This design was run with modified .lib files in place of the original ASAP7 PDK's. Gate delays, capacitances and power were changed (see the excerpt below), so these are not the results of the original ASAP7. The PDK's .lef, .gds and wire RC files are unchanged.

### src/rtl/vga_timing_gen.sv
// Raster timing generator: registered x/y counters with aligned de/hsync/vsync and
// combinational line/frame strobes. Optional macro PIXEL_DIV2_EN advances every 2nd clk.
module vga_timing_gen #(
    parameter int   H_ACTIVE = 640,
    parameter int   H_FP     = 16,
    parameter int   H_SYNC   = 96,
    parameter int   H_BP     = 48,
    parameter int   V_ACTIVE = 480,
    parameter int   V_FP     = 10,
    parameter int   V_SYNC   = 2,
    parameter int   V_BP     = 33,
    parameter logic SYNC_POL = 1'b0
) (
    input  logic       clk,
    input  logic       rst,
    output logic [9:0] x,
    output logic [9:0] y,
    output logic       de,
    output logic       hsync,
    output logic       vsync,
    output logic       pixel_en,
    output logic       line_start,
    output logic       frame_start
);
    localparam int H_TOTAL = H_ACTIVE + H_FP + H_SYNC + H_BP;
    localparam int V_TOTAL = V_ACTIVE + V_FP + V_SYNC + V_BP;

    generate
        if (H_TOTAL > 1024 || V_TOTAL > 1024 || H_TOTAL < 1 || V_TOTAL < 1) begin : g_bad_total
            $error("vga_timing_gen: H_TOTAL/V_TOTAL must be within 1..1024");
        end
    endgenerate

    localparam logic [9:0]  H_LAST = 10'(H_TOTAL - 1);
    localparam logic [9:0]  V_LAST = 10'(V_TOTAL - 1);
    // 11-bit window bounds so a 1024 boundary still compares correctly
    localparam logic [10:0] HA     = 11'(H_ACTIVE);
    localparam logic [10:0] VA     = 11'(V_ACTIVE);
    localparam logic [10:0] HS_BEG = 11'(H_ACTIVE + H_FP);
    localparam logic [10:0] HS_END = 11'(H_ACTIVE + H_FP + H_SYNC);
    localparam logic [10:0] VS_BEG = 11'(V_ACTIVE + V_FP);
    localparam logic [10:0] VS_END = 11'(V_ACTIVE + V_FP + V_SYNC);

    logic       w_pix_en;
    logic [9:0] r_x, r_y;
    logic       r_de, r_hs, r_vs;
    logic [9:0] w_x_nxt, w_y_nxt;
    logic       w_de_nxt, w_hs_nxt, w_vs_nxt;

`ifdef PIXEL_DIV2_EN
    logic r_tog;

    always_ff @(posedge clk or posedge rst) begin
        if (rst) r_tog <= 1'b0;
        else     r_tog <= ~r_tog;
    end

    assign w_pix_en = r_tog;
`else
    assign w_pix_en = 1'b1;
`endif

    // Decode de/sync from next-state counters so they register alongside x/y
    always_comb begin
        w_x_nxt = r_x;
        w_y_nxt = r_y;
        if (w_pix_en) begin
            if (r_x == H_LAST) begin
                w_x_nxt = '0;
                w_y_nxt = (r_y == V_LAST) ? '0 : r_y + 10'd1;
            end else begin
                w_x_nxt = r_x + 10'd1;
            end
        end
        w_de_nxt = ({1'b0, w_x_nxt} < HA) && ({1'b0, w_y_nxt} < VA);
        w_hs_nxt = (({1'b0, w_x_nxt} >= HS_BEG) && ({1'b0, w_x_nxt} < HS_END)) ? SYNC_POL : ~SYNC_POL;
        w_vs_nxt = (({1'b0, w_y_nxt} >= VS_BEG) && ({1'b0, w_y_nxt} < VS_END)) ? SYNC_POL : ~SYNC_POL;
    end

    always_ff @(posedge clk or posedge rst) begin
        if (rst) begin
            r_x  <= H_LAST;
            r_y  <= V_LAST;
            r_de <= 1'b0;
            r_hs <= ~SYNC_POL;
            r_vs <= ~SYNC_POL;
        end else begin
            r_x  <= w_x_nxt;
            r_y  <= w_y_nxt;
            r_de <= w_de_nxt;
            r_hs <= w_hs_nxt;
            r_vs <= w_vs_nxt;
        end
    end

    assign x           = r_x;
    assign y           = r_y;
    assign de          = r_de;
    assign hsync       = r_hs;
    assign vsync       = r_vs;
    assign pixel_en    = w_pix_en;
    assign line_start  = (r_x == 10'd0) && w_pix_en;
    assign frame_start = (r_x == 10'd0) && (r_y == 10'd0) && w_pix_en;
endmodule

### config.mk
export PLATFORM = asap7
export DESIGN_NAME = vga_timing_gen
export DESIGN_NICKNAME = d
export VERILOG_FILES = /design/src/rtl/vga_timing_gen.sv
export SDC_FILE = /design/constraint.sdc
export NUM_CORES = 1
export LEC_CHECK = 0
export BC_NLDM_LIB_FILES = /design/modified/asap7sc7p5t_AO_RVT_FF_nldm_211120.lib /design/modified/asap7sc7p5t_INVBUF_RVT_FF_nldm_220122.lib /design/modified/asap7sc7p5t_OA_RVT_FF_nldm_211120.lib /design/modified/asap7sc7p5t_SIMPLE_RVT_FF_nldm_211120.lib /design/modified/asap7sc7p5t_SEQ_RVT_FF_nldm_220123.lib
export BUFFER_PORTS_ARGS = -buffer_cell BUFx2_ASAP7_75t_R
export CORE_ASPECT_RATIO = 1.4
export CORE_MARGIN = 1
export CORE_UTILIZATION = 50
export CORNER = BC
export DETAILED_ROUTE_END_ITERATION = 8
export PLACE_DENSITY = 0.75
export RECOVER_POWER = 100
export SYNTH_ARGS = -nofsm -noshare
export SYNTH_HDL_FRONTEND = slang
export SYNTH_SLANG_ARGS = --single-unit
### constraint.sdc
# times in ps, capacitances in fF
create_clock -name clk -period 230 [get_ports clk]
set_input_delay 0 -clock clk [delete_from_list [all_inputs] [get_ports clk]]
set_output_delay 0 -clock clk [all_outputs]
set_load 10 [all_outputs]
### asap7_excerpts/config.mk
# Some lines of asap7/config.mk
# The design's config.mk overrides what is set with ?=.
export DONT_USE_CELLS          = *x1p*_ASAP7* *xp*_ASAP7*
export DONT_USE_CELLS          += SDF* ICG*
export PLACE_DENSITY ?= 0.60
export MIN_ROUTING_LAYER       ?= M2
export MIN_CLK_ROUTING_LAYER   ?= M4
export MAX_ROUTING_LAYER       ?= M7
### asap7_excerpts/tech.lef
# Some lines of asap7/lef/asap7_tech_1x_201209.lef
LAYER M2
  TYPE ROUTING ;
  DIRECTION HORIZONTAL ;
  WIDTH 0.018 ;
  PITCH 0.045 0.036 ;
END M2
LAYER M3
  TYPE ROUTING ;
  DIRECTION VERTICAL ;
  PITCH 0.036 ;
  WIDTH 0.018 ;
END M3
LAYER M4
  TYPE ROUTING ;
  DIRECTION HORIZONTAL ;
  PITCH 0.048 ;
  WIDTH 0.024 ;
END M4
LAYER M5
  TYPE ROUTING ;
  DIRECTION VERTICAL ;
  PITCH 0.048 ;
  WIDTH 0.024 ;
END M5
LAYER M6
  TYPE ROUTING ;
  DIRECTION HORIZONTAL ;
  PITCH 0.064 ;
  WIDTH 0.032 ;
END M6
LAYER M7
  TYPE ROUTING ;
  DIRECTION VERTICAL ;
  PITCH 0.064 ;
  WIDTH 0.032 ;
  TYPE ROUTING ;
  DIRECTION VERTICAL ;
END M7
# Some lines of asap7/lef/asap7sc7p5t_28_R_1x_220121a.lef
SITE asap7sc7p5t
  CLASS CORE ;
  SIZE 0.054 BY 0.270 ;
END asap7sc7p5t
### asap7_excerpts/setRC.tcl
# Some lines of asap7/setRC.tcl
# Resistance in kohm and capacitance in fF, per um of wire. Final timing uses extracted values instead.
set_layer_rc -layer M2 -resistance 4.62311E-02 -capacitance 1.84542E-01
set_layer_rc -layer M3 -resistance 3.63251E-02 -capacitance 1.53955E-01
set_layer_rc -layer M4 -resistance 2.03083E-02 -capacitance 1.89434E-01
set_layer_rc -layer M5 -resistance 1.93005E-02 -capacitance 1.71593E-01
set_layer_rc -layer M6 -resistance 1.18619E-02 -capacitance 1.76146E-01
set_layer_rc -layer M7 -resistance 1.25311E-02 -capacitance 1.47030E-01
set_wire_rc -signal -resistance 3.23151E-02 -capacitance 1.73323E-01
set_wire_rc -clock -resistance 5.13971E-02 -capacitance 1.44549E-01
### asap7_excerpts/modified/cells.lib
/* Modified .lib (not the original ASAP7 values) */
/* An excerpt, not the whole library; the values are the modified ones that the flow read. Cells:
   for some kinds of gate, the type with the most instances after synthesis of the first run. Some
   cells of the worst setup path after synthesis of the first run are included. Some of that path's
   arcs have their delay table, with only the index points near the path's slews and loads. Further
   tables are examples, with their first few index points only. All files have the units and
   conditions of the first. Other cells, attributes and tables are omitted. */
/* /design/modified/asap7sc7p5t_AO_RVT_FF_nldm_211120.lib (modified) */
library (asap7sc7p5t_AO_RVT_FF_nldm_211120) {
  delay_model : table_lookup;
  capacitive_load_unit (1,ff);
  leakage_power_unit : "1pW";
  time_unit : "1ps";
  voltage_unit : "1V";
  nom_voltage : 0.77;
  lu_table_template (delay_template_7x7_x1) {
    variable_1 : input_net_transition;
    variable_2 : total_output_net_capacitance;
  }
  cell (AO21x1_ASAP7_75t_R) {
    area : 0.08748;
    leakage_power () {
      value : 82.0151;
    }
    pin (Y) {
      direction : output;
      function : "(A1 * A2) + (B)";
      timing () {
        related_pin : "A1";
        timing_sense : positive_unate;
        timing_type : combinational;
        cell_rise (delay_template_7x7_x1) {
          index_1 ("5, 10");
          index_2 ("0.72, 1.44");
          values ( \
            "6.52192, 7.72507", \
            "6.9863, 8.19142" \
          );
        }
      }
    }
    pin (A1) {
      direction : input;
      capacitance : 0.589008;
    }
    pin (A2) {
      direction : input;
      capacitance : 0.602464;
    }
    pin (B) {
      direction : input;
      capacitance : 0.60274;
    }
  }
}
/* /design/modified/asap7sc7p5t_INVBUF_RVT_FF_nldm_220122.lib (modified) */
library (asap7sc7p5t_INVBUF_RVT_FF_nldm_211120) {
  lu_table_template (delay_template_7x7_x1) {
    variable_1 : input_net_transition;
    variable_2 : total_output_net_capacitance;
  }
  power_lut_template (power_template_7x7_x1) {
    variable_1 : input_transition_time;
    variable_2 : total_output_net_capacitance;
  }
  cell (BUFx2_ASAP7_75t_R) {
    area : 0.0729;
    leakage_power () {
      value : 50.4476;
    }
    pin (Y) {
      direction : output;
      function : "A";
    }
    pin (A) {
      direction : input;
      capacitance : 0.594353;
    }
  }
  cell (BUFx6f_ASAP7_75t_R) {
    area : 0.1458;
    pin (Y) {
      direction : output;
      function : "A";
      timing () {
        related_pin : "A";
        timing_sense : positive_unate;
        timing_type : combinational;
        cell_fall (delay_template_7x7_x1) {
          index_1 ("10, 20, 40");
          index_2 ("5.76, 11.52");
          values ( \
            "12.1371, 14.3735", \
            "14.6486, 16.844", \
            "18.2979, 20.5951" \
          );
        }
      }
    }
    pin (A) {
      direction : input;
      capacitance : 1.37315;
    }
  }
  cell (INVx1_ASAP7_75t_R) {
    area : 0.04374;
    leakage_power () {
      value : 15.9819;
    }
    pin (Y) {
      direction : output;
      function : "!A";
      timing () {
        related_pin : "A";
        timing_sense : negative_unate;
        timing_type : combinational;
        cell_rise (delay_template_7x7_x1) {
          index_1 ("5, 10");
          index_2 ("0.72, 1.44, 2.88");
          values ( \
            "2.98587, 4.12121, 6.34439", \
            "3.83558, 5.088, 7.30116" \
          );
        }
      }
      internal_power () {
        related_pin : "A";
        rise_power (power_template_7x7_x1) {
          index_1 ("5, 10, 20");
          index_2 ("0.72, 1.44, 2.88");
          values ( \
            "0.185776, 0.191332, 0.195891", \
            "0.17887, 0.182214, 0.185598", \
            "0.181282, 0.182589, 0.183679" \
          );
        }
      }
    }
    pin (A) {
      direction : input;
      capacitance : 0.74525;
    }
  }
}
/* /design/modified/asap7sc7p5t_OA_RVT_FF_nldm_211120.lib (modified) */
library (asap7sc7p5t_OA_RVT_FF_nldm_211120) {
  lu_table_template (delay_template_7x7_x1) {
    variable_1 : input_net_transition;
    variable_2 : total_output_net_capacitance;
  }
  cell (OAI21x1_ASAP7_75t_R) {
    area : 0.11664;
    leakage_power () {
      value : 76.9227;
    }
    pin (Y) {
      direction : output;
      function : "(!A1 * !A2) + (!B)";
      timing () {
        related_pin : "A1";
        timing_sense : negative_unate;
        timing_type : combinational;
        cell_rise (delay_template_7x7_x1) {
          index_1 ("5, 10");
          index_2 ("0.72, 1.44, 2.88");
          values ( \
            "3.96453, 4.96082, 6.88844", \
            "4.74735, 5.72801, 7.66152" \
          );
        }
      }
    }
    pin (A1) {
      direction : input;
      capacitance : 1.27639;
    }
    pin (A2) {
      direction : input;
      capacitance : 1.11129;
    }
    pin (B) {
      direction : input;
      capacitance : 1.42026;
    }
  }
}
/* /design/modified/asap7sc7p5t_SIMPLE_RVT_FF_nldm_211120.lib (modified) */
library (asap7sc7p5t_SIMPLE_RVT_FF_nldm_250407) {
  lu_table_template (delay_template_7x7) {
    variable_1 : input_net_transition;
    variable_2 : total_output_net_capacitance;
  }
  power_lut_template (power_template_7x7) {
    variable_1 : input_transition_time;
    variable_2 : total_output_net_capacitance;
  }
  cell (AND2x2_ASAP7_75t_R) {
    area : 0.08748;
    pin (Y) {
      direction : output;
      function : "(A * B)";
      timing () {
        related_pin : "B";
        timing_sense : positive_unate;
        timing_type : combinational;
        cell_rise (delay_template_7x7) {
          index_1 ("5, 10");
          index_2 ("1.44, 2.88, 5.76");
          values ( \
            "12.2242, 14.3338, 17.961", \
            "13.4462, 15.5466, 19.1851" \
          );
        }
      }
    }
    pin (A) {
      direction : input;
      capacitance : 0.672977;
    }
    pin (B) {
      direction : input;
      capacitance : 0.686643;
    }
  }
  cell (AND4x1_ASAP7_75t_R) {
    area : 0.10206;
    cell_leakage_power : 49.2877;
    leakage_power () {
      value : 49.2877;
    }
    pin (Y) {
      direction : output;
      function : "(A * B * C * D)";
    }
    pin (A) {
      direction : input;
      capacitance : 0.782532;
    }
    pin (B) {
      direction : input;
      capacitance : 0.730492;
    }
    pin (C) {
      direction : input;
      capacitance : 0.728412;
    }
    pin (D) {
      direction : input;
      capacitance : 0.749767;
    }
  }
  cell (NAND2x1_ASAP7_75t_R) {
    area : 0.08748;
    cell_leakage_power : 56.2276;
    leakage_power () {
      value : 56.2276;
    }
    pin (Y) {
      direction : output;
      function : "(!A) + (!B)";
      timing () {
        related_pin : "A";
        timing_sense : negative_unate;
        timing_type : combinational;
        cell_rise (delay_template_7x7) {
          index_1 ("5, 10");
          index_2 ("0.72, 1.44");
          values ( \
            "4.03257, 5.07374", \
            "4.88487, 5.93226" \
          );
        }
      }
    }
    pin (A) {
      direction : input;
      capacitance : 0.992662;
    }
    pin (B) {
      direction : input;
      capacitance : 0.994106;
    }
  }
  cell (NOR2x1_ASAP7_75t_R) {
    area : 0.08748;
    cell_leakage_power : 29.8174;
    leakage_power () {
      value : 29.8174;
    }
    pin (Y) {
      direction : output;
      function : "(!A * !B)";
      timing () {
        related_pin : "A";
        timing_sense : negative_unate;
        timing_type : combinational;
        cell_rise (delay_template_7x7) {
          index_1 ("5, 10, 20");
          index_2 ("0.72, 1.44");
          values ( \
            "4.05001, 5.1776", \
            "4.77748, 5.94106", \
            "5.7147, 7.10201" \
          );
        }
      }
    }
    pin (A) {
      direction : input;
      capacitance : 1.00228;
    }
    pin (B) {
      direction : input;
      capacitance : 1.01585;
    }
  }
  cell (OR5x1_ASAP7_75t_R) {
    area : 0.11664;
    cell_leakage_power : 49.0065;
    leakage_power () {
      value : 49.0065;
    }
    pin (Y) {
      direction : output;
      function : "(A) + (B) + (C) + (D) + (E)";
      timing () {
        related_pin : "C";
        timing_sense : positive_unate;
        timing_type : combinational;
        cell_fall (delay_template_7x7) {
          index_1 ("5, 10");
          index_2 ("0.72, 1.44");
          values ( \
            "28.2475, 31.2686", \
            "29.1455, 32.1648" \
          );
        }
      }
    }
    pin (A) {
      direction : input;
      capacitance : 0.58436;
    }
    pin (B) {
      direction : input;
      capacitance : 0.538152;
    }
    pin (C) {
      direction : input;
      capacitance : 0.536088;
    }
    pin (D) {
      direction : input;
      capacitance : 0.536506;
    }
    pin (E) {
      direction : input;
      capacitance : 0.578498;
    }
  }
  cell (TIEHIx1_ASAP7_75t_R) {
    area : 0.04374;
    cell_leakage_power : 0.761064;
    leakage_power () {
      value : 0.761064;
    }
    pin (H) {
      direction : output;
      function : "1";
    }
  }
  cell (XNOR2x2_ASAP7_75t_R) {
    area : 0.16038;
    cell_leakage_power : 125.036;
    leakage_power () {
      value : 125.036;
    }
    pin (Y) {
      direction : output;
      function : "(A * B) + (!A * !B)";
      timing () {
        related_pin : "B";
        timing_sense : non_unate;
        timing_type : combinational;
        cell_rise (delay_template_7x7) {
          index_1 ("10, 20, 40");
          index_2 ("1.44, 2.88");
          values ( \
            "20.8781, 23.0535", \
            "23.407, 25.5811", \
            "26.8646, 29.041" \
          );
        }
      }
      internal_power () {
        related_pin : "B";
        rise_power (power_template_7x7) {
          index_1 ("5, 10");
          index_2 ("1.44, 2.88, 5.76");
          values ( \
            "2.30627, 2.34266, 2.37355", \
            "2.28424, 2.31845, 2.35123" \
          );
        }
      }
    }
    pin (A) {
      direction : input;
      capacitance : 0.963194;
    }
    pin (B) {
      direction : input;
      capacitance : 0.902763;
    }
  }
}
/* /design/modified/asap7sc7p5t_SEQ_RVT_FF_nldm_220123.lib (modified) */
library (asap7sc7p5t_SEQ_RVT_FF_nldm_220123) {
  lu_table_template (delay_template_7x7) {
    variable_1 : input_net_transition;
    variable_2 : total_output_net_capacitance;
  }
  power_lut_template (passive_power_template_7x1) {
    variable_1 : input_transition_time;
  }
  cell (DFFASRHQNx1_ASAP7_75t_R) {
    area : 0.37908;
    leakage_power () {
      value : 196.391;
    }
    pin (QN) {
      direction : output;
      function : "IQN";
      timing () {
        related_pin : "CLK";
        timing_sense : non_unate;
        timing_type : rising_edge;
        cell_fall (delay_template_7x7) {
          index_1 ("5, 10, 20");
          index_2 ("1.44, 2.88, 5.76");
          values ( \
            "37.2054, 43.0161, 51.8787", \
            "38.6197, 44.4309, 53.2909", \
            "41.192, 47.0112, 55.8716" \
          );
        }
      }
    }
    pin (CLK) {
      direction : input;
      capacitance : 0.639003;
      internal_power () {
        when : "(!D * !RESETN * !SETN * !QN)";
        rise_power (passive_power_template_7x1) {
          index_1 ("5, 10, 20");
          values ( \
            "0.61548, 0.606574, 0.597948" \
          );
        }
      }
    }
    pin (D) {
      direction : input;
      capacitance : 0.791755;
    }
    pin (RESETN) {
      direction : input;
      capacitance : 1.01969;
    }
    pin (SETN) {
      direction : input;
      capacitance : 1.47886;
    }
    ff (IQN,IQNN) {
      clear : "!SETN";
      clocked_on : "CLK";
      next_state : "!D";
      preset : "!RESETN";
    }
  }
}
The following results are with the modified .lib, not the original.
-- Use of the excerpt's cells after synthesis of the first run
- cells by type (cell ; number ; area (um^2)):
    INVx1 ; 27 ; 1.181
    DFFASRHQNx1 ; 23 ; 8.719
    XNOR2x2 ; 6 ; 0.962
    OR5x1 ; 6 ; 0.700
    NOR2x1 ; 6 ; 0.525
    OAI21x1 ; 5 ; 0.583
    AND4x1 ; 4 ; 0.408
    AND2x2 ; 4 ; 0.350
    AO21x1 ; 4 ; 0.350
    BUFx2 ; 4 ; 0.292
    NAND2x1 ; 3 ; 0.262
    BUFx6f ; 1 ; 0.146
    TIEHIx1 ; 1 ; 0.044
    types not in the excerpt (15) ; 35 ; 3.835
    all cells ; 129 ; 18.356

-- Cell delays on the worst setup path before layout of the first run
OpenSTA, ideal clock, no wires.
- path type: register -> register
- clock arrival at the launching flip-flop: 0.0 ps
- arcs (cell ; arc ; edges ; input transition (ps) ; output load (fF) ; cell delay (ps)):
    DFFASRHQNx1 ; CLK -> QN ; rise -> fall ; 0.0 ; 4.30 ; 46.0
    OR5x1 ; D -> Y ; fall -> fall ; 30.9 ; 1.91 ; 38.0
    BUFx6f ; A -> Y ; fall -> fall ; 16.9 ; 7.72 ; 14.6
    OR5x1 ; C -> Y ; fall -> fall ; 8.3 ; 0.59 ; 28.3
    BUFx2 ; A -> Y ; fall -> fall ; 10.3 ; 5.24 ; 16.6
    XNOR2x2 ; B -> Y ; fall -> rise ; 13.0 ; 0.69 ; 20.5
    AND2x2 ; B -> Y ; rise -> rise ; 7.0 ; 0.79 ; 11.8
- arrival: 175.7 ps
- required time: 216.6 ps
- setup slack: 40.9 ps

The following results are with the modified .lib, not the original.
==> results list, run 1 <==
- In the global route stage, M2 resource usage came out at 11.90%.
- Max-cap check violation count: 0
- The share of total power dissipated in combinational logic is between 4 and 5%.
* M3 usage: around 15%
- Post-route cell area: 23.07 um2
* Least-Margin Pin Slew: 127.5 ps
* Via count: 1297
- Data arrival time of the critical path: approximately 230 ps
- The clock network is responsible for 31.9% of the overall power.
- For this design the ratio of total power to cell area is approximately 12000 mW/mm2.
- Number of distinct library cells after synthesis: 28
* Outcome: complete, no violations
- Counting flops with an async set or reset pin after synthesis yields a share of 100.0%.
- For the worst setup path, the data required time is ~260 ps.
- Setup Fix Bufs, Post-CTS: 0
- Clock tree root driver cell: BUFx2
- Type of destination of the critical path: register
- Core area: 35.63 um2
* CTS tree: done
* Cell mode on critical path: OR5x1
* Period minus WS final: 201.3 ps
- Synthesis handed over a netlist of 129 instances.
* Share of the synthesized area in the top cell type: 47.50%
* Category of the most critical setup path: reg -> reg
- Gp weighted congestion: 0.5234
- Switching power: 0.00006561 W
- Register bit total from synthesis: 23
- No sink is reached through more buffers than the 2 on the longest clock path.
* Int Pwr: 0.0002033 W
- Leakage power: just under 10 nW
* Initial drt markers: 22
* IO Pins: 28
* Vias in the first global route: 1326
- DRC violations left: 0
- RSZ-0062 raised after global routing: false
* CTS Hold Bufs: 2
- The floorplan step defined a die boundary enclosing 65.28 um2.
- Dividing the detail-routed wire length by the instance count gives about 1.4 um.
- Total overflow reported by the global router: 0
* Share of synthesized area occupied by flip-flops and latches: 47.50%
- The first detailed-routing pass ran for 4 iterations.
- Area contributors post-synth: DFFASRHQNx1, INVx1, XNOR2x2
* Remaining max-slew budget at the tightest pin: between 60% and 70%
* Cell area reported after detailed placement: 22.69 um2
- From bottom edge to top edge, the die measures approximately 9.2 um.
* Clock slew at the register clock pins of the worst setup and hold paths: 28 ps
* Insertion delay of the later-clocked pin in the worst-skew pair: 32 ps
* Worst min path class: in -> async
- The most used flip-flop cell after synthesis is DFFASRHQNx1.
* Count of input and output buffers: 26
- Synth Cell Area: 18.36 um2
- In this run, CTS created clock tree buffers numbering 3.
- The layer flagged by global routing as most heavily used is M3.
- IR drop worst, VDD: between 3 and 4 mV
* Nets: 186
- FF-to-FF path depth: 5
- CP Launch Type: register
* Fraction of layout instances using a drive strength above 1: 33.88%
* WHS: 4.394 ps
- Wire length of the first global-routing pass: ~560 um
- Fin Clk Skew: ~3.7 ps
- For this run, the number of Yosys warnings is 1.
* CTS Sinks: 23
- Global Route M4 Usage: between 2 and 2.5%
* Mean post-synth cell area: 0.1423 um2
- Register share of total power: between 60% and 70%
* Number of levels the H-tree was split into: 1
- Largest incremental delay on the critical path: roughly 53 ps
* Starting Density: between 50 and 60%
- After legalization and detailed placement, the total HPWL measured 269.7 um.
- Final Hold Vio Count: 0
- Series of cell instances along the critical path: OR5x1, BUFx2, OR4x1, XNOR2x1, OR5x1
- Pin count of the biggest net entering global routing: 24
* Final critical-path share of the clock period: 87.51%
- Setup Total Neg Slack: 0 ps
- The floorplan has 26 rows.
- For this block, the routed nets add up to 338 um of wire.
- The count of nets left with antenna violations once routing finished came out at 0.
- Yosys top cell by area: DFFASRHQNx1
* Die X: between 7 and 8 um
* Maximum clock rate: 4.969 GHz
- After detailed routing, the number of vias per cell comes to ~5.5.
- Global routing used under 10% of the available tracks across all layers.
* Area growth from synthesis to layout: 25.66%
- Antenna Cells: 0
- In this run switching power makes up 24.39% of total power.
* Max-slew violation total from the final report: 0
- Largest fanout of any net on the critical path: 8
* Final setup violation count: 0
- Once the clock tree was built, the resizer swapped 0 gates to a different size.
- On the critical path, the stage with the largest delay is an instance of DFFASRHQNx1.
## critical path, delay by kind of cell (launching register included)
| family | cells | cell delay (ps) |
|---|---|---|
| flops | 1 | 53 |
| simple gates | 3 | 103 |
| xor+xnor | 1 | 19 |
| buf+inv | 1 | 21 |
## through the flow
| stage | setup WS [ps] | std cells | power, W | utilization, % |
|---|---|---|---|---|
| 6_report | 28.73 | 235 | 0.0002690 | 64.73 |
| 5_1_grt | 23.38 | 235 | 0.0002750 | 64.73 |
| 4_1_cts | 28.03 | 235 | 0.0002704 | 64.89 |
| 3_5_place_dp | 37.08 | 229 | 0.0001877 | 63.67 |
| 3_3_place_gp | 42.67 | 229 | 0.0001877 | 63.67 |
| 2_1_floorplan | 40.88 | 152 | 0.0001872 | - |
## cell families (layout without fill, tap and decap cells)
group / count (synthesis) / after routing / synth area share (%)
AO/OA/AOI/OAI: 18 / 18 / 10.48
XOR/XNOR: 9 / 9 / 8.022
buffers and inverters: 32 / 63 / 8.817
flip-flops: 23 / 23 / 47.50
other: 1 / 24 / 0.2383
AND/OR/NAND/NOR: 46 / 46 / 24.94
## state kept, by name, indices dropped and copies added, names as in the netlist
name / count
x: 10
y: 10
de: 1
hsync: 1
vsync: 1
## final cells by class
class	count	area, um2
Clock buffer	3	0.2187
Tie cell	24	1.050
Fill cell	201	12.57
Tap cell	52	1.516
Sequential cell	23	8.719
Clock inverter	1	0.07290
Multi-Input combinational cell	73	7.975
Timing Repair Buffer	32	2.333
Inverter	27	1.181
## cells in the mapped netlist, types with 5 or more instances
library cell	number
DFFASRHQNx1	23
INVx1	27
NOR2x1	6
OAI21x1	5
OR3x1	6
OR5x1	6
XNOR2x2	6
## path summary, 6_finish.rpt
check | startpoint | to | slack, ps
min in group clk | y[9] | y[9] | 42
worst max-delay path | x[1] | hsync | 29
max in group asynchronous | rst | vsync | 168
worst min register to register | y[9] | y[9] | 42
worst max register to register | x[1] | hsync | 29
worst min-delay path | rst | y[6] | 4
## power by group through the flow
stage	registers (W)	logic, W	clock network (W)
5_1_grt	0.000172	0.0000116	0.0000912
4_1_cts	0.000172	0.0000108	0.0000874
3_5_place_dp	0.000178	0.00000980	0
6_report	0.000172	0.0000110	0.0000858
2_1_floorplan	0.000178	0.00000932	0
3_3_place_gp	0.000178	0.00000976	0
## layer usage
metal	up-vias	routed length, um
M1	507	-
M2	713	102
M3	60	190
M4	17	32
M5	0	12
M6	0	0
M7	-	0
## cell usage in the layout (no fill, tap or decap)
| cell type | Yosys | final |
|---|---|---|
| OR4x1 | 3 | 3 |
| NOR2x1 | 6 | 6 |
| OAI21x1 | 5 | 5 |
| OR3x1 | 6 | 6 |
| XNOR2x1 | 2 | 2 |
| AND4x1 | 4 | 4 |
| BUFx2 | 4 | 35 |
| DFFASRHQNx1 | 23 | 23 |
| XOR2x2 | 1 | 1 |
| OR5x1 | 6 | 6 |
| AND5x1 | 1 | 1 |
| NAND2x1 | 3 | 3 |
| OR2x2 | 4 | 4 |
| INVx1 | 27 | 27 |
| AND2x2 | 4 | 4 |
| NAND3x1 | 1 | 1 |
| AO21x1 | 4 | 4 |
| OA211x2 | 4 | 4 |
| XNOR2x2 | 6 | 6 |
| AND4x2 | 1 | 1 |
| INVx3 | 0 | 1 |
| OR2x4 | 1 | 1 |
| AOI21x1 | 1 | 1 |
| NOR3x1 | 1 | 1 |
| OA21x2 | 4 | 4 |
| OR3x4 | 1 | 1 |
| AND3x1 | 4 | 4 |
| TIEHIx1 | 1 | 24 |
Power figures use the tool's default switching activity.
==> run 2, diff against run 1 <==
--- a/config.mk
+++ b/config.mk
@@ -14,6 +14,7 @@
 export DETAILED_ROUTE_END_ITERATION = 8
 export PLACE_DENSITY = 0.75
 export RECOVER_POWER = 100
+export REMOVE_ABC_BUFFERS = 1
 export SYNTH_ARGS = -nofsm -noshare
 export SYNTH_HDL_FRONTEND = slang
 export SYNTH_SLANG_ARGS = --single-unit
==> constraint.sdc (replaced) <==
# times in ps, capacitances in fF
create_clock -name clk -period 220 [get_ports clk]
set_input_delay 0 -clock clk [delete_from_list [all_inputs] [get_ports clk]]
set_output_delay 0 -clock clk [all_outputs]
set_load 10 [all_outputs]
The following results are with the modified .lib, not the original.
==> run 2 against run 1 <==
  * The flow now finishes with violations (negative hold slack)
  * Setup slack worse by 9.6 ps
  * Final area increased by 0.32%
  * Critical path depth up 1
  * Non-clock buffer count grew 1
  * Total power rose by 4.3%
  * First-iteration DRC count grew 50%
  * Register-to-register slack got worse by 2 ps
  * Clock skew rose by 1.1 ps
  * Global-route usage down 0.12 points
==> results list, run 2 (same netlist as run 1, synthesis figures left out) <==
* Gp weighted congestion: 0.5264 (+0.57%)
* Total CTS buffers: 3 (unchanged)
- Count of input and output buffers: 26 (unchanged)
- The total via count after detailed routing was 1342 (+3.5%).
* Final setup violation count: 0 (unchanged)
- The worst stage delay on the critical path was 42 ps (-11 ps).
* M2 Resource Use GR: 13.45% (+1.5 points)
- The total routed wirelength is 336 um (-0.59%).
* Period minus WS final: 200.9 ps
- The sum of buffers and inverters on the critical path was 2 (+1).
- The clock input transition at the sequential cells of the worst setup and hold paths was 30 ps (+2 ps).
- The slew of the pin with the lowest slew margin came to 120.7 ps (-6.819 ps).
- Via-to-Cell Ratio: 5.686 (+3.0%)
- Total overflow reported by the global router: 0 (unchanged)
- Most common cell after layout, fill and taps aside: BUFx2
* Worst min path class: in -> async
- Top library cells by usage in the layout, fill and taps aside: BUFx2, INVx1, TIEHIx1, DFFASRHQNx1
- Wire length per cell: 1.424 um (-1.0%)
- The cell that appears most often on the critical path is AND4x1.
- Number of antenna-violating nets in the routed design: 0 (unchanged)
* Remaining max-slew budget at the tightest pin: 62.27% (+2.1 points)
* M3 usage: 14.04% (-0.88 points)
* Slowest-stage cell, CP: DFFASRHQNx1
* PD cells: 12120 mW/mm2 (+3.9%)
- Site Rows: 26 (unchanged)
- CTS-repair resized insts: 0 (unchanged)
- Most used routing layer in global routing: M3
- The half-perimeter wire length of the detailed placement result was 268.9 um (-0.30%).
- Nets: 187 (+0.54%)
- Req. time, crit path: 220 ps (-37 ps)
- Outcome: finished, violations left
* Final Hold Vio Count: 7 (+7)
- The clock latency of the later-clocked register in the worst-skew pair was 32 ps (about the same).
- STA classifies the critical path endpoint as an output pin.
- Area growth from synthesis to layout: 26.05%
- The I/O pin total is 28 (unchanged).
* Number of iterations in the first detailed-routing pass: 3 (-1)
* Pin count of the biggest net entering global routing: 24 (unchanged)
- Clock tree root driver cell: BUFx2
* Category of the most critical setup path: reg -> out
* Maximum clock rate: 4.978 GHz
* CP delay by family, top: simple AND/OR/NAND/NOR gates
- Fraction of layout instances using a drive strength above 1: 34.24% (+0.36 points)
* FF/Latch Area: 8.719 um2 (unchanged)
- The maximum root-to-sink buffer count was 2 (unchanged).
- RSZ-0062 raised after global routing: false
* DRC violations left: 0 (unchanged)
- The signal on the critical path passes through BUFx2, AND4x2, AND4x1, AND4x1, AND4x1, BUFx2.
* Starting Density: 51.51% (unchanged)
- Global Route M4 Usage: 1.940% (-0.45 points)
* Combined area of the multi-input logic cells: 7.975 um2 (unchanged)
- The max capacitance violation total came to 0 (unchanged).
- Antenna Cells: 0 (unchanged)
- Post-route cell area: 23.14 um2 (+0.32%)
- Die X: 7.120 um (unchanged)
* Violations in the final reports: negative hold slack
- The number of fill cells in the layout was 197 (-2.0%).
- The worst endpoint data arrival time was 201 ps (-28 ps).
* CTS tree: done
* CP Launch Type: register
- IR drop worst, VDD: 5.370 mV (+40%)
- The peak fanout along the critical path was 7 (-1).
- The final-layout worst hold slack was -1.219 ps (-5.614 ps).
* Area of the die: 65.28 um2 (unchanged)
- The static leakage was 9.720 nW (+1.0%).
- CTS Sinks: 23 (unchanged)
- Die Y: 9.168 um (unchanged)
- Cell area reported after detailed placement: 22.86 um2 (+0.77%)
- The area inside the core boundary was 35.63 um2 (unchanged).
* Setup Total Neg Slack: 0 ps (unchanged)
* Worst R2R Setup Slack: 26 ps (-2 ps)
- Fin Clk Skew: 4.812 ps (+1.134 ps)
- Number of levels the H-tree was split into: 1 (unchanged)
* All-Layer GR Usage: 6.521% (-0.12 points)
- The initial detailed-routing violation count came to 33 (+50%).
- After layout, the worst path uses 91.30% of the clock period.
* Max-slew violation total from the final report: 0 (unchanged)
- The number of global-route vias before repair is 1265 (-4.6%).
* Wire length of the first global-routing pass: 555 um (-0.18%)
-- run 2: layout make-up --
| class | count | share of cell area [%] |
|---|---|---|
| flip-flops and latches | 23 | 37.68 |
| multi-input cells | 73 | 34.47 |
| repair buffers | 33 | 10.40 |
| well taps | 52 | 6.553 |
| inverters | 27 | 5.104 |
| tie cells | 24 | 4.537 |
| clock buffers | 3 | 0.9452 |
| clock inverters | 1 | 0.3151 |
-- run 2: tightest hold or removal path, delay by kind of cell --
family	cells	cell delay (ps)
buf+inv	3	58
-- run 2: worst paths after layout --
| check | depth (start not counted) | from | endpoint |
|---|---|---|---|
| setup / recovery | 6 | x[8] | frame_start |
| hold / removal | 3 | rst | y[7] |
| setup reg to reg | 4 | x[3] | y[2] |
| hold reg to reg | 2 | y[9] | y[9] |
| max in group asynchronous | 3 | rst | y[2] |
| min in group clk | 2 | y[9] | y[9] |
-- run 2: report_power, final --
part	leakage (nW)	switching [W]	total [W]	internal [W]
sequential	2.56	0	0.000180	0.000180
clock	0.0996	0.0000583	0.0000896	0.0000313
combinational	7.06	0.00000992	0.0000109	0.000000965
total	9.72	0.0000682	0.000280	0.000212
-- run 2: what timing repair did --
action	CTS	global route
setup buffers	0	0
hold endpoints to repair	11	0
hold buffers	1	0
-- run 2: routing by layer --
| metal | wire length (um) | vias to the layer above |
|---|---|---|
| M1 | - | 508 |
| M2 | 112 | 732 |
| M3 | 182 | 86 |
| M4 | 30 | 16 |
| M5 | 11 | 0 |
| M6 | 0 | 0 |
| M7 | 0 | - |
-- run 2: metrics by stage --
stage	total power (W)	hold WS (ps)	cells	setup WS (ps)	util, %
2_1_floorplan	0.0001952	13.79	147	14.24	-
3_3_place_gp	0.0001962	26.75	231	31.20	64.16
3_5_place_dp	0.0001963	28.33	231	29.16	64.16
4_1_cts	0.0002818	1.395	236	23.53	65.18
5_1_grt	0.0002868	1.403	236	15.18	64.93
6_report	0.0002805	-1.219	236	19.14	64.93
==> run 3, diff against run 2 <==
--- a/config.mk
+++ b/config.mk
@@ -11,6 +11,7 @@
 export CORE_MARGIN = 1
 export CORE_UTILIZATION = 50
 export CORNER = BC
+export CTS_BUF_LIST = BUFx4_ASAP7_75t_R
 export DETAILED_ROUTE_END_ITERATION = 8
 export PLACE_DENSITY = 0.75
 export RECOVER_POWER = 100
The following results are with the modified .lib, not the original.
==> run 3 against run 2 <==
  * The run still ends with negative hold slack unresolved
  * Non-clock buffer count unchanged
  * Sequential share of layout area down 0.14 points
  * Die area unchanged
  * Critical path depth unchanged
  * Final area up 0.38%
  * First-iteration DRC count down 3.0%
  * Flip-flop and latch count unchanged
  * Wire length up 0.89%
  * Utilization up 0.25 points
  * Global-route usage about the same
  * Count of clock-buffer cells in the layout unchanged
==> results list, run 3 (same netlist as run 1, synthesis figures left out) <==
- Setup Fix Bufs, Post-CTS: 0 (unchanged)
- Filler instances: 197 (unchanged)
- CTS Hold Bufs: 1 (unchanged)
- The average routed wire per standard cell is 1.436 um (+0.89%).
- The area of the die came to 65.28 um2 (unchanged).
- The number of routed nets with antenna violations came to 0 (unchanged).
- The switching power total was 0.00006822 W (about the same).
* Least-Margin Pin Slew: 121.0 ps (+0.2403 ps)
- Total CTS buffers: 3 (unchanged)
- Walking the worst path, the cells encountered are BUFx2, AND4x2, AND4x1, AND4x1, AND4x1, BUFx2.
- Buffer and inverter count on the worst path: 2 (unchanged)
* Vias in the first global route: 1269 (+0.32%)
* Area growth from synthesis to layout: 26.53%
- Routed signal wires occupy layers up through M5.
* Switching power share of the total: 22.58% (-1.8 points)
- Count of cell instances traversed by the critical path: 6 (unchanged)
- Worst min path class: in -> async
- Category of the most critical setup path: reg -> out
- The antenna cell count came to 0 (unchanged).
- The final RePlAce weighted congestion was 0.5264 (unchanged).
- The number of cells on the worst reg-to-reg path was 4 (unchanged).
- The clock input transition at the sequential cells of the worst setup and hold paths was 19 ps (-11 ps).
- Most common cell after layout, fill and taps aside: BUFx2
- The minimum clock period after layout came to 200.5 ps (-0.3521 ps).
- Largest incremental delay on the critical path: 40 ps (-2 ps)
- Data arrival time of the critical path: 201 ps (about the same)
- The global-route congestion overflow total came to 0 (unchanged).
- The maximum root-to-sink buffer count is 2 (unchanged).
- The flow ran to the end, but the final reports show violations.
- The number of input and output port buffers inserted is 26 (unchanged).
- Final Routed Wirelength: 339 um (+0.89%)
- The total via count after detailed routing was 1323 (-1.4%).
* CP delay by family, top: simple AND/OR/NAND/NOR gates
- The quantity of gates resized following cts was 0 (unchanged).
- The post-detailed-placement cell area came to 22.86 um2 (unchanged).
* Post-route cell area: 23.23 um2 (+0.38%)
- Remaining max-slew budget at the tightest pin: 62.20% (-0.075 points)
- The die span in x came to 7.120 um (unchanged).
- The initial detailed-routing violation count was 32 (-3.0%).
* CTS Sinks: 23 (unchanged)
* Register share of total power: 59.8% (-4.4 points)
- M3 wirelength from detailed routing: 184 um (+1.1%)
* Setup Total Neg Slack: 0 ps (unchanged)
- Maximum clock rate: 4.987 GHz (+0.18%)
- PD cells: 13010 mW/mm2 (+7.3%)
- In the layout the commonest cells are BUFx2, INVx1, TIEHIx1, DFFASRHQNx1.
* Req. time, crit path: 220 ps (about the same)
- All-Layer GR Usage: 6.544% (+0.022 points)
* Cell mode on critical path: AND4x1
- Clock tree root driver cell: BUFx4
- The final-layout worst hold slack came to -1.660 ps (-0.4411 ps).
- The total routed wire length on the M2 layer came to 114 um (+1.8%).
- The starting density of the core came to 51.51% (unchanged).
- The hold violation count in the final report is 7 (unchanged).
- The combinational share of power came to 3.6% (-0.3 points).
- The first-pass GRT wire length came to 558 um (+0.54%).
- Insertion delay of the later-clocked pin in the worst-skew pair: 34 ps (+2 ps)
- The maximum number of pins on one net before global-route repair was 24 (unchanged).
- The count of standard-cell rows was 26 (unchanged).
- Nets: 187 (unchanged)
- The first-pass iteration count of the detailed router was 3 (unchanged).
* IO Pins: 28 (unchanged)
- STA classifies the critical path endpoint as an output pin.
* Number of levels the H-tree was split into: 1 (unchanged)
* HPWL reported at the end of detailed placement: 268.9 um (unchanged)
- The part of the power in the clock network is 36.6% (+4.7 points).
* Slowest-stage cell, CP: DFFASRHQNx1
- The area inside the core boundary was 35.63 um2 (unchanged).
* Die Y: 9.168 um (unchanged)
- CTS tree: done
- The via density per instance was 5.606 (-1.4%).
* Number of instances in the placed design: 231 (unchanged)
- The final non-filler cell total was 236 (unchanged).
- Fin Clk Skew: 3.079 ps (-1.733 ps)
- The final-report setup violation count was 0 (unchanged).
- The final number of max-transition violations was 0 (unchanged).
* Leakage power: 9.777 nW (+0.58%)
- Int Pwr: 0.0002340 W (+10%)
- RSZ-0062 raised after global routing: false
- The maximum vdd ir drop was 5.369 mV (about the same).
- Max-cap check violation count: 0 (unchanged)
- The peak fanout along the critical path is 7 (unchanged).
* DRC violations left: 0 (unchanged)
- The length of routed M4 wiring came to 29 um (-3.3%).
- Final critical-path share of the clock period: 91.14% (-0.16 points)
- The fraction of final layout cells with drive strength greater than 1 was 34.24% (unchanged).
- CP Launch Type: register
* Violations in the final reports: negative hold slack
run 3: cell count changes in the layout (fill, tap and decap cells not counted):
| cell | previous run | this run |
|---|---|---|
| BUFx4 | 0 | 3 |
| BUFx2 | 36 | 33 |
run 3: per-stage QoR:
stage / power (W) / util [%] / setup WS [ps]
floorplan: 0.0001952 / - / 14.24
global placement: 0.0001962 / 64.16 / 31.20
CTS: 0.0003040 / 65.43 / 23.57
finish: 0.0003022 / 65.18 / 19.49
detailed placement: 0.0001963 / 64.16 / 29.16
global route: 0.0003086 / 65.18 / 15.38
run 3: routing by layer:
| layer | GRT usage, % | vias to the layer above |
|---|---|---|
| M7 | 0 | - |
| M6 | 0 | 0 |
| M5 | 2.193 | 0 |
| M4 | 1.940 | 13 |
| M3 | 14.13 | 78 |
| M2 | 13.27 | 724 |
| M1 | - | 508 |
run 3: final timing paths:
check / start / to / slack, ps
setup reg to reg: x[4] / y[2] / 26
max in group asynchronous: rst / y[2] / 172
hold / removal: rst / y[7] / -2
min in group clk: y[0] / y[0] / 40
setup / recovery: x[8] / frame_start / 19
hold reg to reg: y[0] / y[0] / 40
run 3: power groups by stage:
stage / Sequential, W / Combinational, W / Clock (W)
detailed placement: 0.000186 / 0.0000103 / 0
floorplan: 0.000186 / 0.00000917 / 0
global route: 0.000180 / 0.0000117 / 0.000116
CTS: 0.000181 / 0.0000108 / 0.000112
finish: 0.000181 / 0.0000109 / 0.000111
global placement: 0.000186 / 0.0000102 / 0
run 3: worst min-delay path, stage by stage:
cell	delay, ps
BUFx2	8
BUFx2	9
INVx1	40
run 3: cell type report:
cell class	count	area [um2]	area share, %
Clock buffer	3	0.3062	1.318
Clock inverter	1	0.07290	0.3139
Inverter	27	1.181	5.085
Multi-Input combinational cell	73	7.975	34.34
Sequential cell	23	8.719	37.54
Tap cell	52	1.516	6.529
Tie cell	24	1.050	4.520
Timing Repair Buffer	33	2.406	10.36
